`src/rtl/fm_sb_pkg.sv`:
```
// Shared types and defaults for the fast-monitoring spy-buffer playback path.
package fm_sb_pkg;

    localparam int MON_DW_MAX        = 256;
    localparam int PB_MODE_WIDTH     = 2;
    localparam int PB_FIFO_DEPTH_DEF = 4;

    // Playback mode as programmed by software.
    typedef enum logic [PB_MODE_WIDTH-1:0] {
        PB_OFF     = 2'b00,
        PB_ONESHOT = 2'b01,
        PB_LOOP    = 2'b10,
        PB_STEP    = 2'b11
    } pb_mode_t;

    // Playback sequencer state.
    typedef enum logic [1:0] {
        IDLE  = 2'b00,
        RUN   = 2'b01,
        DRAIN = 2'b10
    } pb_state_t;

endpackage

```
`src/rtl/fm_sb_playback_if.sv`:
```
// SB memory read port plus playback valid/ready stream.
// master: playback engine; slave: memory and downstream stream mux.
interface fm_sb_playback_if #(
    parameter int DW = 256,
    parameter int AW = 10
);
    logic          mem_rd_en;
    logic [AW-1:0] mem_rd_addr;
    logic [DW-1:0] mem_rd_data;
    logic [DW-1:0] pb_data;
    logic          pb_vld;
    logic          pb_ready;

    modport master (
        output mem_rd_en, mem_rd_addr, pb_data, pb_vld,
        input  mem_rd_data, pb_ready
    );

    modport slave (
        input  mem_rd_en, mem_rd_addr, pb_data, pb_vld,
        output mem_rd_data, pb_ready
    );
endinterface

```
`src/rtl/fm_sb_pb_fifo.sv`:
```
// Show-ahead output FIFO for playback words, with occupancy count and flush.
module fm_sb_pb_fifo #(
    parameter int DW    = 256,
    parameter int DEPTH = 4
) (
    input  logic                     clk,
    input  logic                     rst_n,
    input  logic                     flush,
    input  logic                     wr_en,
    input  logic [DW-1:0]            wr_data,
    input  logic                     rd_en,
    output logic [DW-1:0]            rd_data,
    output logic                     empty,
    output logic [$clog2(DEPTH):0]   count
);
    localparam int PW = $clog2(DEPTH);
    localparam int CW = PW + 1;

    logic [DW-1:0] mem [DEPTH];
    logic [PW-1:0] wr_ptr;
    logic [PW-1:0] rd_ptr;

    // Storage write.
    // NOTE: the storage array is never reset; count says which entries are valid, so only pointers reset.
    always_ff @(posedge clk) begin
        if (wr_en) begin
            mem[wr_ptr] <= wr_data;
        end
    end

    // Pointer and occupancy update; flush empties the FIFO in one cycle.
    // NOTE: sequential state uses non-blocking assignments so every register samples pre-edge values.
    always_ff @(posedge clk) begin
        if (!rst_n || flush) begin
            wr_ptr <= '0;
            rd_ptr <= '0;
            count  <= '0;
        end else begin
            if (wr_en) wr_ptr <= wr_ptr + PW'(1);
            if (rd_en) rd_ptr <= rd_ptr + PW'(1);
            count <= count + CW'(wr_en) - CW'(rd_en);
        end
    end

    assign rd_data = mem[rd_ptr];
    assign empty   = (count == '0);

endmodule

```
`src/rtl/fm_sb_playback.sv`:
```
// Spy-buffer playback engine: reads preloaded SB memory words and streams them out.
// Optional feature macro: FM_SB_PB_GAP_EN adds pb_gap[7:0], idle cycles after each word.
module fm_sb_playback
    import fm_sb_pkg::*;
#(
    parameter int DW         = MON_DW_MAX,
    parameter int AW         = 10,
    parameter int RD_LAT     = 2,
    parameter int FIFO_DEPTH = PB_FIFO_DEPTH_DEF
) (
    input  logic                clk,
    input  logic                rst_n,
    input  pb_mode_t            pb_mode,
    input  logic                pb_start,
    input  logic [AW-1:0]       pb_last_addr,
`ifdef FM_SB_PB_GAP_EN
    input  logic [7:0]          pb_gap,
`endif
    fm_sb_playback_if.master    pb_if,
    output logic                pb_busy,
    output logic                pb_done,
    output logic [31:0]         pb_words
);
    localparam int CW = $clog2(FIFO_DEPTH) + 1;

    pb_state_t         state, state_nxt;
    pb_mode_t          mode_q;
    logic [AW-1:0]     last_q;
    logic [AW-1:0]     addr_q;
    logic              step_pend;
    logic [RD_LAT-1:0] inflight_sr;
    logic [CW-1:0]     fifo_cnt;
    logic              fifo_empty;
    logic [DW-1:0]     fifo_data;
    logic              start_ok, abort, room, issue, drain_done;
    logic              gap_open, vld, pop;

    // Sequencer state register.
    always_ff @(posedge clk) begin
        if (!rst_n) state <= IDLE;
        else        state <= state_nxt;
    end

    // Next-state: ONESHOT drains after its last read; OFF aborts from anywhere.
    // NOTE: every combinational output gets a default first so no latch is inferred.
    always_comb begin
        state_nxt = state;
        case (state)
            IDLE:    if (start_ok) state_nxt = RUN;
            RUN: begin
                if (abort)
                    state_nxt = IDLE;
                else if (issue && mode_q == PB_ONESHOT && addr_q == last_q)
                    state_nxt = DRAIN;
            end
            DRAIN:   if (abort || drain_done) state_nxt = IDLE;
            default: state_nxt = IDLE;
        endcase
    end

    // Outputs and issue decode; a read only goes out if its return slot is guaranteed.
    always_comb begin
        start_ok    = (state == IDLE) && pb_start && (pb_mode != PB_OFF);
        abort       = (state != IDLE) && (pb_mode == PB_OFF);
        room        = (int'(fifo_cnt) + $countones(inflight_sr)) < FIFO_DEPTH;
        issue       = (state == RUN) && !abort && room && ((mode_q != PB_STEP) || step_pend);
        drain_done  = (inflight_sr == '0) && fifo_empty;
        pb_busy     = (state != IDLE);
        pb_if.mem_rd_en   = issue;
        pb_if.mem_rd_addr = addr_q;
    end

    // Run configuration, read address, pending step request and sticky done flag.
    always_ff @(posedge clk) begin
        if (!rst_n) begin
            mode_q    <= PB_OFF;
            last_q    <= '0;
            addr_q    <= '0;
            step_pend <= 1'b0;
            pb_done   <= 1'b0;
        end else if (start_ok) begin
            mode_q    <= pb_mode;
            last_q    <= pb_last_addr;
            addr_q    <= '0;
            step_pend <= (pb_mode == PB_STEP);
            pb_done   <= 1'b0;
        end else begin
            if (issue) addr_q <= (addr_q == last_q) ? '0 : addr_q + AW'(1);
            // A new step pulse wins over the one being consumed this cycle.
            if (state == RUN && mode_q == PB_STEP && pb_start) step_pend <= 1'b1;
            else if (issue)                                    step_pend <= 1'b0;
            if (state == DRAIN && !abort && drain_done) pb_done <= 1'b1;
        end
    end

    // In-flight tracker: the top bit marks the cycle read data returns from memory.
    always_ff @(posedge clk) begin
        if (!rst_n || abort) inflight_sr <= '0;
        else                 inflight_sr <= (inflight_sr << 1) | RD_LAT'(issue);
    end

    fm_sb_pb_fifo #(
        .DW    (DW),
        .DEPTH (FIFO_DEPTH)
    ) u_fifo (
        .clk     (clk),
        .rst_n   (rst_n),
        .flush   (abort),
        .wr_en   (inflight_sr[RD_LAT-1] && !abort),
        .wr_data (pb_if.mem_rd_data),
        .rd_en   (pop),
        .rd_data (fifo_data),
        .empty   (fifo_empty),
        .count   (fifo_cnt)
    );

`ifdef FM_SB_PB_GAP_EN
    logic [7:0] gap_q, gap_cnt;

    // Inter-word gap: reload after each transfer, count down to reopen the stream.
    always_ff @(posedge clk) begin
        if (!rst_n) begin
            gap_q   <= '0;
            gap_cnt <= '0;
        end else begin
            if (start_ok) gap_q <= pb_gap;
            if (abort || start_ok) gap_cnt <= '0;
            else if (pop)          gap_cnt <= gap_q;
            else if (gap_cnt != '0) gap_cnt <= gap_cnt - 8'd1;
        end
    end
    assign gap_open = (gap_cnt == '0);
`else
    assign gap_open = 1'b1;
`endif

    assign vld            = !fifo_empty && gap_open;
    assign pop            = vld && pb_if.pb_ready;
    assign pb_if.pb_vld   = vld;
    assign pb_if.pb_data  = vld ? fifo_data : '0;

    // Saturating count of transferred words since the last accepted start.
    always_ff @(posedge clk) begin
        if (!rst_n || start_ok)         pb_words <= '0;
        else if (pop && pb_words != '1) pb_words <= pb_words + 32'd1;
    end

endmodule
```
`src/flat_wrapper.sv`:
```
// flat-port wrapper written by rule: the top's interface ports become plain ports
module fm_sb_playback_flat import fm_sb_pkg::*;
#(
    parameter int DW         = MON_DW_MAX,
    parameter int AW         = 10,
    parameter int RD_LAT     = 2,
    parameter int FIFO_DEPTH = PB_FIFO_DEPTH_DEF
)
  (clk, rst_n, pb_mode, pb_start, pb_last_addr, pb_busy, pb_done, pb_words, pb_if_mem_rd_en, pb_if_mem_rd_addr, pb_if_pb_data, pb_if_pb_vld, pb_if_mem_rd_data, pb_if_pb_ready);
  fm_sb_playback_if #(.DW(DW), .AW(AW)) pb_if_i ();
  input  logic clk;
  input  logic rst_n;
  input  pb_mode_t pb_mode;
  input  logic pb_start;
  input  logic [AW-1:0] pb_last_addr;
  output logic pb_busy;
  output logic pb_done;
  output logic [31:0] pb_words;
  output wire logic [$bits(pb_if_i.mem_rd_en)-1:0] pb_if_mem_rd_en;
  output wire logic [$bits(pb_if_i.mem_rd_addr)-1:0] pb_if_mem_rd_addr;
  output wire logic [$bits(pb_if_i.pb_data)-1:0] pb_if_pb_data;
  output wire logic [$bits(pb_if_i.pb_vld)-1:0] pb_if_pb_vld;
  input wire logic [$bits(pb_if_i.mem_rd_data)-1:0] pb_if_mem_rd_data;
  input wire logic [$bits(pb_if_i.pb_ready)-1:0] pb_if_pb_ready;
  assign pb_if_mem_rd_en = pb_if_i.mem_rd_en;
  assign pb_if_mem_rd_addr = pb_if_i.mem_rd_addr;
  assign pb_if_pb_data = pb_if_i.pb_data;
  assign pb_if_pb_vld = pb_if_i.pb_vld;
  assign pb_if_i.mem_rd_data = pb_if_mem_rd_data;
  assign pb_if_i.pb_ready = pb_if_pb_ready;
  fm_sb_playback #(.DW(DW), .AW(AW), .RD_LAT(RD_LAT), .FIFO_DEPTH(FIFO_DEPTH)) u_core (.clk(clk), .rst_n(rst_n), .pb_mode(pb_mode), .pb_start(pb_start), .pb_last_addr(pb_last_addr), .pb_if(pb_if_i), .pb_busy(pb_busy), .pb_done(pb_done), .pb_words(pb_words));
endmodule
```
`config.mk`:
```
export PLATFORM = asap7
export DESIGN_NAME = fm_sb_playback_flat
export DESIGN_NICKNAME = d
export VERILOG_FILES = /design/src/rtl/fm_sb_pkg.sv /design/src/rtl/fm_sb_playback_if.sv /design/src/rtl/fm_sb_pb_fifo.sv /design/src/rtl/fm_sb_playback.sv /design/src/flat_wrapper.sv
export SDC_FILE = /design/constraint.sdc
export NUM_CORES = 1
export LEC_CHECK = 0
export BUFFER_PORTS_ARGS = -buffer_cell BUFx2_ASAP7_75t_R
export CAP_MARGIN = 5
export CORE_ASPECT_RATIO = 0.7
export CORE_UTILIZATION = 55
export CORNER = TC
export CTS_BUF_LIST = BUFx2_ASAP7_75t_R BUFx4_ASAP7_75t_R BUFx8_ASAP7_75t_R
export CTS_CLUSTER_SIZE = 14
export DETAILED_ROUTE_END_ITERATION = 6
export MAX_ROUTING_LAYER = M5
export PLACE_DENSITY = 0.77
export RECOVER_POWER = 50
export SETUP_SLACK_MARGIN = 2.0
export SLEW_MARGIN = 20
export SYNTH_ARGS = -nofsm -noshare
export SYNTH_HDL_FRONTEND = slang
export SYNTH_SLANG_ARGS = --single-unit
```
`constraint.sdc`:
```
# times in ps, capacitances in fF
create_clock -name clk -period 390 [get_ports clk]
set_input_delay 19.5 -clock clk [delete_from_list [all_inputs] [get_ports clk]]
set_output_delay 19.5 -clock clk [all_outputs]
set_load 1 [all_outputs]
```
After elaboration in Yosys (flattened, before gate mapping):

Memories as Yosys holds them, arrays and structs flattened. A register that Yosys moved wholly into a read port is not among the register bits.
Index checks and enable logic that the tools add are counted.

* bits in writable memories: 1024
* bits in registers: 67
* ROM bits: 0
* input port bits: 272
* bits in latches: 0
* word-level logic and storage cells: 80
* output and inout bits: 302
* memories: 1

Memories
* u_core.u_fifo.mem: words 4, width 256, read ports 1, clocked after memory_dff 1, write ports 1, RTL line fm_sb_pb_fifo.sv:19 `logic [DW-1:0] mem [DEPTH];`

* add/sub/neg operators: 8
* bitwise operators: 2
* multiplexer cells: 14
* shift operators: 0
* reductions and logical operators: 32
* magnitude comparators: 1
* div/mod/pow operators: 0
* equality and inequality tests: 11
* multiply operators: 0

Operator list (number)
* two-way mux 256 bit: 1
* adder 32 x 1 -> 32 bit, second input constant: 1
* adder 4 x 32 -> 32 bit: 1
* < comparator 32 x 4 -> 1 bit, second input constant: 1
* != test 32 bit, second input constant: 1
* logical AND 1 bit: 16
* two-way mux 2 bit: 6
* adder 10 x 1 -> 10 bit, second input constant: 1
* == test 10 bit: 1
* two-way mux 10 bit: 1
* == test 2 bit, second input constant: 3
* zero test 2 bit: 3
* case mux 2 bit (3 select lines): 1
* two-way mux 1 bit: 5
* adder 2 x 1 -> 2 bit, second input constant: 2
* == test 2 x 1 -> 1 bit, second input constant: 2
* logical OR 1 bit: 4
* != test 2 x 1 -> 1 bit, second input constant: 2
* nonzero test 2 bit: 2
* adder 3 x 1 -> 3 bit: 1
* zero test 1 bit: 3
* zero test 3 bit: 1
* != test 3 x 1 -> 1 bit, second input constant: 1
* AND reduction 3 bit: 1
* 7 further kinds: 7

Logic depth before layout (Yosys ltp):

Gate-level depths: netlist (run 1).

* depth after elaboration: 11
* gate-level depth with buffers: 9
* gate-level depth less buffers: 9

Modules after synthesis:

From an unflattened synthesis (run 1), not the netlist that was laid out.

* cell total of the unflattened synthesis: 6372
* area, all modules: 774.242 µm²

Modules (own cells, without submodules)
* fm_sb_pb_fifo: seq. area each 301.223 µm², area an instance 700.890 µm², cells each 5704, instances 1
* fm_sb_playback: seq. area each 17.496 µm², area an instance 73.352 µm², cells each 668, instances 1

Worst setup path before layout (run 1):

No wires, ideal clock.

* path kind: reg-to-reg
* start point: register u_core.u_fifo.count[0]
* end point: register u_core.u_fifo.count[2]
* period minus slack after synthesis: 305.2 ps
* arrival time: 288.0 ps
* setup time: 17.3 ps
* path slack: 84.8 ps
* cell stages (with the launch flop): 10
* data required time: 372.7 ps
* path buffers: 0
* cell sequence: DFFHQNx1 -> AND3x1 -> INVx2 -> AND3x1 -> AO21x1 -> NAND2x1 -> FAx1 -> XOR2x2 -> XNOR2x2 -> AND2x2

* longest elaborated chain between the ends: 4
* elaborated cells between the ends (all ways): 5
* those cells by class: add/sub (2); reduce/logical (3)

RTL lines
* from (decl): RTL line fm_sb_pb_fifo.sv:14 `output logic [$clog2(DEPTH):0] count`
* from (signal assigned): RTL line fm_sb_pb_fifo.sv:41 `count <= count + CW'(wr_en) - CW'(rd_en);`
* branches (longest 3 deep; another with adder 3 x 1 -> 3 bit)
* subtractor 3 x 1 -> 3 bit (*): RTL line fm_sb_pb_fifo.sv:41

Mark *: on every way between the ends.
A chain may end at the register's enable or synchronous reset.

Worst setup path in the final report (run 1):

* start point: register u_core.state[0]
* end point: memory u_core.u_fifo.mem[1][181]

* longest elaborated chain between the ends: 6

RTL lines
* from (decl): RTL line fm_sb_playback.sv:26 `pb_state_t state, state_nxt;`
* from (signal assigned): RTL line fm_sb_playback.sv:41 `else state <= state_nxt;`
* nonzero test 2 bit: RTL line fm_sb_playback.sv:64 `abort = (state != IDLE) && (pb_mode == PB_OFF);`
* logical AND 1 bit: RTL line fm_sb_playback.sv:64
* zero test 1 bit: RTL line fm_sb_playback.sv:109 `.wr_en (inflight_sr[RD_LAT-1] && !abort),`
* logical AND 1 bit: RTL line fm_sb_playback.sv:109
* two-way mux 1 bit: RTL line fm_sb_pb_fifo.sv:26 `if (wr_en) begin`
* two-way mux 1 bit (not written as such): RTL line fm_sb_pb_fifo.sv:27 `mem[wr_ptr] <= wr_data;`
* to (decl): RTL line fm_sb_pb_fifo.sv:19

No other way between the ends.

==> impl_metrics.env, run 1 <==
export IMPL_outcome="finished, violations left"
export IMPL_violations="negative setup slack"
export IMPL_cts_tree="built"
export IMPL_finalHoldViolCount=0
export IMPL_drv_slew=0
export IMPL_start_kind="flop"
export IMPL_final_cell_mix="BUFx2, DFFHQNx1, AO21x1"
export IMPL_clock_path_buffers=3
export IMPL_cpPeakStageDelay_ps=74
export IMPL_setup_ws_ps=-25.63
export IMPL_power_per_cell_area_nw_per_um2=12910
export IMPL_cts_sinks=1093
export IMPL_setup_tns_ps=-2020
export IMPL_setup_viol=257
export IMPL_endpoint_kind="flop"
export IMPL_synth_nets=5986
export IMPL_netlist_instances=5713
export IMPL_clk_pin_slew_ps=17
export IMPL_switchingPower_w=0.003395
export IMPL_drt_total_wl_microns=18480
export IMPL_synth_compound_area_frac=0.2567
export IMPL_num_io_pins=574
export IMPL_rsz0062_at_grt="true"
export IMPL_initial_core_util=0.5566
export IMPL_synth_comb_area_leader="compound AO/OA/AOI/OAI gates"
export IMPL_drt_iter0_drc=1617
export IMPL_p_int_w=0.008449
export IMPL_grt_overflow=0
export IMPL_dp_cells=6245
export IMPL_fin_skew_ps=7.187
export IMPL_syn_area_sq_um=721.5
export IMPL_maxCapViolCount=0
export IMPL_die_area_sq_um=1463
export IMPL_path_class="reg -> reg"
export IMPL_first_global_vias=52650
export IMPL_core_area_sq_um=1296
export IMPL_worstPathArrival_ps=515
export IMPL_wl_m3_microns=9078
export IMPL_path_cells="AND2x2, OA21x2, AND3x1, BUFx2, BUFx3, NOR2x1, AO21x1, BUFx2"
export IMPL_syn_to_final_growth_pct=27.21
export IMPL_htree_levels=3
export IMPL_p_seq_frac=0.392
export IMPL_min_path_cells=6
export IMPL_combPwrFrac=0.388
export IMPL_leakage_nw=921.6
export IMPL_drtAntennaViolNets=0
export IMPL_yosys_top_cells_area="DFFHQNx1, AO21x1, NOR2x1"
export IMPL_antenna_cells=0
export IMPL_reg2reg_depth=8
export IMPL_hp_class="in -> reg"
export IMPL_crit_slowest_cell="BUFx3"
export IMPL_grt_pass1_wl_microns=27260
export IMPL_root_buffer="BUFx8"
export IMPL_cts_buffers=120
export IMPL_worstPathRequired_ps=489
export IMPL_crit_fanout=54
export IMPL_irDropWorstVdd_uv=7125
export IMPL_grt_total_usage=0.1841
export IMPL_fin_cells=8064
export IMPL_dr_pass1_iters=4
export IMPL_synth_area_per_cell_sq_um=0.1263
export IMPL_period_minus_slack_ps=415.6
export IMPL_synth_seq_cells=1093
export IMPL_ys_warn_count=1
export IMPL_timing_fmax_ghz=2.406
export IMPL_synthAdderAreaFrac=0.0004648
export IMPL_fin_nets=7968
export IMPL_p_total_w=0.01185
export IMPL_swShare=0.2866
export IMPL_drive_gt1_frac=0.4382
export IMPL_die_w_microns=45.29
export IMPL_cp_common_cell="BUFx2"
export IMPL_gp_congestion=0.5904
export IMPL_final_util=0.7081
export IMPL_hpwl_microns=9790
export IMPL_grt_start_max_net_pins=107
export IMPL_post_route_period_util=1.066
export IMPL_die_h_microns=32.30
export IMPL_synth_area_leader_cell="DFFHQNx1"
export IMPL_ys_types=35
export IMPL_worst_pin_slew_ps=241.6
export IMPL_vias=58480
export IMPL_synth_xor_area_frac=0.004223
export IMPL_drc=0
export IMPL_relSlewSlack=0.2449
export IMPL_final_common_cell="BUFx2"
export IMPL_viasPerCell=7.252
export IMPL_fin_area_sq_um=917.9
export IMPL_seq_area_frac_synth=0.4417
export IMPL_io_buffers=573
export IMPL_clkLatencyLatePin_ps=105
export IMPL_nFillCells=5313
export IMPL_placed_area_sq_um=748.5
export IMPL_synth_simple_gate_area_frac=0.2080
export IMPL_wl_per_cell_microns=2.292
export IMPL_num_rows=111
export IMPL_pwr_share_clk=0.220
export IMPL_route_m4_wl_microns=2100
export IMPL_synth_top_area_share=0.4417
export IMPL_wl_m2_microns=6472
-- path summary, 6_finish.rpt --
kind                         startpoint                   endpoint  slack, ps
hold reg to reg     u_core.pb_words[31]        u_core.pb_words[31]         60
setup / recovery        u_core.state[0]  u_core.u_fifo.mem[1][181]        -26
setup reg to reg        u_core.state[0]  u_core.u_fifo.mem[1][181]        -26
hold / removal    pb_if_mem_rd_data[86]   u_core.u_fifo.mem[3][86]         10
-- flip-flops by register name, indices dropped and copies added, names as in the netlist, named ones only --
| register | flops |
|---|---|
| u_core.step_pend | 1 |
| u_core.state | 2 |
| u_core.pb_words | 32 |
| u_core.u_fifo.wr_ptr | 2 |
| u_core.last_q | 10 |
| u_core.u_fifo.rd_ptr | 2 |
| u_core.mode_q | 2 |
| u_core.pb_done | 1 |
| u_core.inflight_sr | 2 |
| u_core.u_fifo.mem | 1024 |
| u_core.pb_if.mem_rd_addr | 10 |
| u_core.u_fifo.count | 3 |
-- what timing repair did --
| action | 4_1_cts | 5_1_grt |
|---|---|---|
| hold buffers | 1313 | 181 |
| gates cloned | 67 | 14 |
| hold endpoints to repair | 1064 | 163 |
| resized for setup | 274 | 112 |
| setup buffers | 29 | 4 |
| pin swaps | 46 | 52 |
| endpoints found under the setup margin | 257 | 258 |
-- metal layers --
metal | part of all wire | up-vias | GRT usage
M5 | 0.045 | 0 | 0.03489
M4 | 0.11 | 748 | 0.03402
M3 | 0.49 | 4050 | 0.2930
M7 | 0 | - | -
M6 | 0 | 0 | -
M1 | - | 22750 | -
M2 | 0.35 | 30930 | 0.3274
-- power groups by stage --
| stage | combinational, W | sequential, W | clock (W) |
|---|---|---|---|
| 3_3_place_gp | 0.00377 | 0.00472 | 0 |
| 4_1_cts | 0.00442 | 0.00462 | 0.00260 |
| 6_report | 0.00460 | 0.00464 | 0.00261 |
| 3_5_place_dp | 0.00378 | 0.00472 | 0 |
| 2_1_floorplan | 0.00287 | 0.00469 | 0 |
| 5_1_grt | 0.00478 | 0.00466 | 0.00272 |
-- cell type report --
| class | count | area (sq um) | share of cell area |
|---|---|---|---|
| multi-input combinational | 3598 | 340.9 | 0.3713 |
| tap | 278 | 8.106 | 0.008832 |
| clock inverter | 15 | 1.137 | 0.001239 |
| sequential | 1093 | 318.8 | 0.3473 |
| timing repair buffer | 2302 | 193.7 | 0.2111 |
| timing repair inverter | 2 | 0.1312 | 0.0001430 |
| inverter | 578 | 25.50 | 0.02778 |
| clock buffer | 198 | 29.64 | 0.03229 |
-- synthesized netlist by cell type --
master and instances:
NOR2x1 1042, AND4x1 4, NAND2x1 533, OA211x2 537, NAND3x1 3, OR4x1 18
DFFHQNx1 1093, NOR3x1 3, INVx1 577, MAJx2 1, OR5x2 1, OR2x2 8
INVx2 1, AO21x1 1045, OA221x2 1, FAx1 1, AOI21x1 8, BUFx2 291
OR4x2 2, AND3x1 29, AOI211x1 2, BUFx3 45, XNOR2x2 17, BUFx4f 79
OA31x2 2, OR5x1 8, OA21x2 267, AO31x2 2, OAI21x1 13, AND5x1 9
BUFx12f 2, XOR2x2 2, AND2x2 15, BUFx6f 27, OR3x1 25
-- per-stage QoR --
stage	setup slack [ps]	hold WS, ps
after floorplan	84.75	27.70
after global routing	-40.17	0.08682
after detailed placement	44.22	49.06
final	-25.63	9.827
after global placement	23.44	49.26
after CTS	-24.29	-68.11
-- worst max-delay path: cells and delay by family, from the launching register on --
kind | cells | cell delay (ps)
DFF | 1 | 61
buffers and inverters | 3 | 130
and+or+nand+nor | 3 | 104
AOI/OAI and AO/OA | 2 | 69
-- cells by family (layout without fill, tap and decap cells) --
logic type,after synthesis,in the layout
XOR/XNOR,19,19
buffers and inverters,1022,3095
flip-flops,1093,1093
AND/OR/NAND/NOR,1700,1700
adder cells (fa/ha/maj),2,2
AO/OA/AOI/OAI,1877,1877
Power figures use the tool's default switching activity.
==> run 2: changes to the inputs <==
- ABC_AREA: default -> 1
- SETUP_SLACK_MARGIN: 2.0 -> default
==> run 2 against run 1 <==
Effect of this change:
- the flow still finishes with violations (negative setup slack)
- sequential cell count is the same
- fmax down 0.75%
- combinational power up 32%
- final cell count decreased by 6.8%
- setup slack lost 3.2 ps
- utilization is 0.55 points higher
- highest routed layer unchanged
- final area shrank 1.4%
- synthesized cell count decreased by 8.1%
- critical path type unchanged
- sequential share of layout area grew 0.49 points
- non-clock buffer count fell by 88
- clock power grew 2%
- first-iteration DRC count is 35% lower
==> impl_metrics.env, run 2 <==
export IMPL_outcome="finished, violations left"
export IMPL_violations="negative setup slack"
export IMPL_hp_class="in -> reg"
export IMPL_drtAntennaViolNets=0
export IMPL_setup_viol=231
export IMPL_nFillCells=5387
export IMPL_grt_overflow=0
export IMPL_rsz0062_at_grt="true"
export IMPL_worst_pin_slew_ps=242.1
export IMPL_synth_seq_cells=1093
export IMPL_period_minus_slack_ps=418.8
export IMPL_pre_cts_ws_ps=29.69
export IMPL_min_from="pb_mode[1]"
export IMPL_ys_types=29
export IMPL_num_rows=110
export IMPL_post_route_period_util=1.074
export IMPL_final_common_cell="BUFx2"
export IMPL_final_util=0.7135
export IMPL_min_path_cells=5
export IMPL_seq_area_frac_synth=0.4521
export IMPL_syn_to_final_growth_pct=28.40
export IMPL_core_area_sq_um=1269
export IMPL_p_total_w=0.01318
export IMPL_synth_area_per_cell_sq_um=0.1343
export IMPL_endpoint_kind="flop"
export IMPL_fin_nets=7427
export IMPL_start_kind="flop"
export IMPL_final_seq_area_sq_um=318.8
export IMPL_cts_buffers=118
export IMPL_cts_tree="built"
export IMPL_crit_fanout=70
export IMPL_synthTopCellsByCount="DFFHQNx1, NAND2x1, AO21x1, OA21x2, AOI21x1"
export IMPL_clock_path_buffers=3
export IMPL_drt_iter0_drc=1049
export IMPL_num_io_pins=574
export IMPL_netlist_instances=5251
export IMPL_regMostFlops="u_core.u_fifo.mem"
export IMPL_final_cell_mix="BUFx2, DFFHQNx1, NAND2x1"
export IMPL_largest_reg_flops=1024
export IMPL_htree_levels=3
export IMPL_wl_m2_microns=6839
export IMPL_r2r_start="u_core.state[1]"
export IMPL_timing_fmax_ghz=2.388
export IMPL_vias=57660
export IMPL_viasPerCell=7.676
export IMPL_die_w_microns=44.79
export IMPL_path_class="reg -> reg"
export IMPL_yosys_top_cells_area="DFFHQNx1, OA21x2, NAND2x1"
export IMPL_syn_area_sq_um=705.0
export IMPL_synth_top_area_share=0.4521
export IMPL_worstPathRequired_ps=479
export IMPL_die_area_sq_um=1431
export IMPL_relSlewSlack=0.2434
export IMPL_yosysMostFrequentCell="DFFHQNx1"
export IMPL_ys_flop_type="DFFHQNx1"
export IMPL_drive_gt1_frac=0.4870
export IMPL_grt_pass1_wl_microns=27670
export IMPL_first_global_vias=51350
export IMPL_setup_ws_ps=-28.78
export IMPL_io_buffers=573
export IMPL_synth_nets=5524
export IMPL_clk_pin_slew_ps=16
export IMPL_reg2reg_depth=10
export IMPL_worstPathArrival_ps=508
export IMPL_synth_area_leader_cell="DFFHQNx1"
export IMPL_gp_congestion=0.6057
export IMPL_clkLatencyLatePin_ps=103
export IMPL_route_m4_wl_microns=2275
export IMPL_reg_top3="u_core.u_fifo.mem: 1024 flops, u_core.pb_words: 32 flops"
export IMPL_hpwl_microns=10270
export IMPL_drc=0
export IMPL_initial_core_util=0.5557
export IMPL_multi_input_area_sq_um=347.1
export IMPL_hold_slack_ps=9.970
export IMPL_drt_total_wl_microns=19330
export IMPL_dr_pass1_iters=4
export IMPL_irDropWorstVdd_uv=7505
export IMPL_grt_start_max_net_pins=101
export IMPL_root_buffer="BUFx8"
export IMPL_r2r_end="u_core.u_fifo.mem[3][219]"
export IMPL_hold_path_endpoint="u_core.mode_q[1]"
export IMPL_synthArstFlopShare=0
export IMPL_wl_m3_microns=9416
export IMPL_antenna_cells=0
export IMPL_leakage_nw=896.3
export IMPL_routed_top_layer="M5"
export IMPL_drv_slew=0
export IMPL_power_per_cell_area_nw_per_um2=14560
export IMPL_maxCapViolCount=0
export IMPL_ys_warn_count=1
export IMPL_grt_total_usage=0.1914
export IMPL_finalHoldViolCount=0
export IMPL_cts_sinks=1093
export IMPL_wl_per_cell_microns=2.573
export IMPL_fin_skew_ps=7.004
export IMPL_die_h_microns=31.95
export IMPL_r2r_slack_ps=-29
==> run 2: power by group <==
part	switching, W	internal, W	total, W
Clock	0.00118	0.00147	0.00265
Combinational	0.00275	0.00333	0.00608
Sequential	0.000356	0.00410	0.00445
Total	0.00428	0.00889	0.0132
==> run 2: cells by family (layout without fill, tap and decap cells) <==
| family | count (synthesis) | in the layout | share of synthesized area |
|---|---|---|---|
| adder cells (fa/ha/maj) | 1 | 1 | 0.0002895 |
| AND/OR/NAND/NOR | 1231 | 1231 | 0.1561 |
| buffers and inverters | 512 | 2497 | 0.05532 |
| AO/OA/AOI/OAI | 2395 | 2395 | 0.3319 |
| XOR/XNOR | 19 | 19 | 0.004322 |
| flip-flops | 1093 | 1093 | 0.4521 |
==> run 2: critical path: stages (launching register included) <==
cell,delay (ps)
DFFHQNx1,62
AND2x2,24
INVx1,17
AO21x1,41
BUFx2,30
OR3x2,48
BUFx24,38
BUFx6f,50
NAND2x1,19
OA21x2,23
BUFx2,17
==> run 2: stage by stage <==
stage / setup TNS (ps) / std cells / area [sq um]
6_report: -1791 / 7512 / 905.2
5_1_grt: -6691 / 7512 / 905.2
4_1_cts: -1320 / 7316 / 881.5
3_5_place_dp: 0 / 5825 / 740.2
3_3_place_gp: 0 / 5825 / 740.2
2_1_floorplan: 0 / 5251 / 705.0
==> run 2: how the worst max path moves through the flow <==
| stage | slack [ps] | depth (start not counted) | start | to |
|---|---|---|---|---|
| after global placement | 32 | 8 | u_core.state[1] | u_core.u_fifo.mem[3][216] |
| after CTS | -15 | 8 | flop | pb_if_pb_data[0] |
| after global routing | -32 | 10 | u_core.state[1] | u_core.u_fifo.mem[3][219] |
| final | -29 | 10 | u_core.state[1] | u_core.u_fifo.mem[3][219] |
| after floorplan | 68 | 9 | u_core.pb_words[0] | u_core.pb_words[29] |
| after detailed placement | 30 | 8 | u_core.state[1] | u_core.u_fifo.mem[3][247] |
==> run 2: cell type report <==
cell class              count  share of cell area
clock buffers             191             0.03353
clock inverters            11           0.0007731
inverters                  77            0.004607
multi-input cells        3646              0.3835
flip-flops and latches   1093              0.3522
well taps                 276            0.008891
repair buffers           2214              0.2157
repair inverters            4           0.0008537
==> run 2: repair_timing <==
action                     4_1_cts  5_1_grt
setup endpoints to repair      256      296
setup buffers                   23       36
hold endpoints to repair      1049      123
hold buffers                  1222      122
pin swaps                       67      113
gates resized for setup        309      218
gates cloned                    44       45
==> run 2: routing by layer <==
layer | global-route usage | vias up
M6 | - | 0
M1 | - | 21600
M2 | 0.3458 | 31050
M3 | 0.3022 | 4285
M5 | 0.03529 | 0
M4 | 0.03397 | 729
M7 | - | -
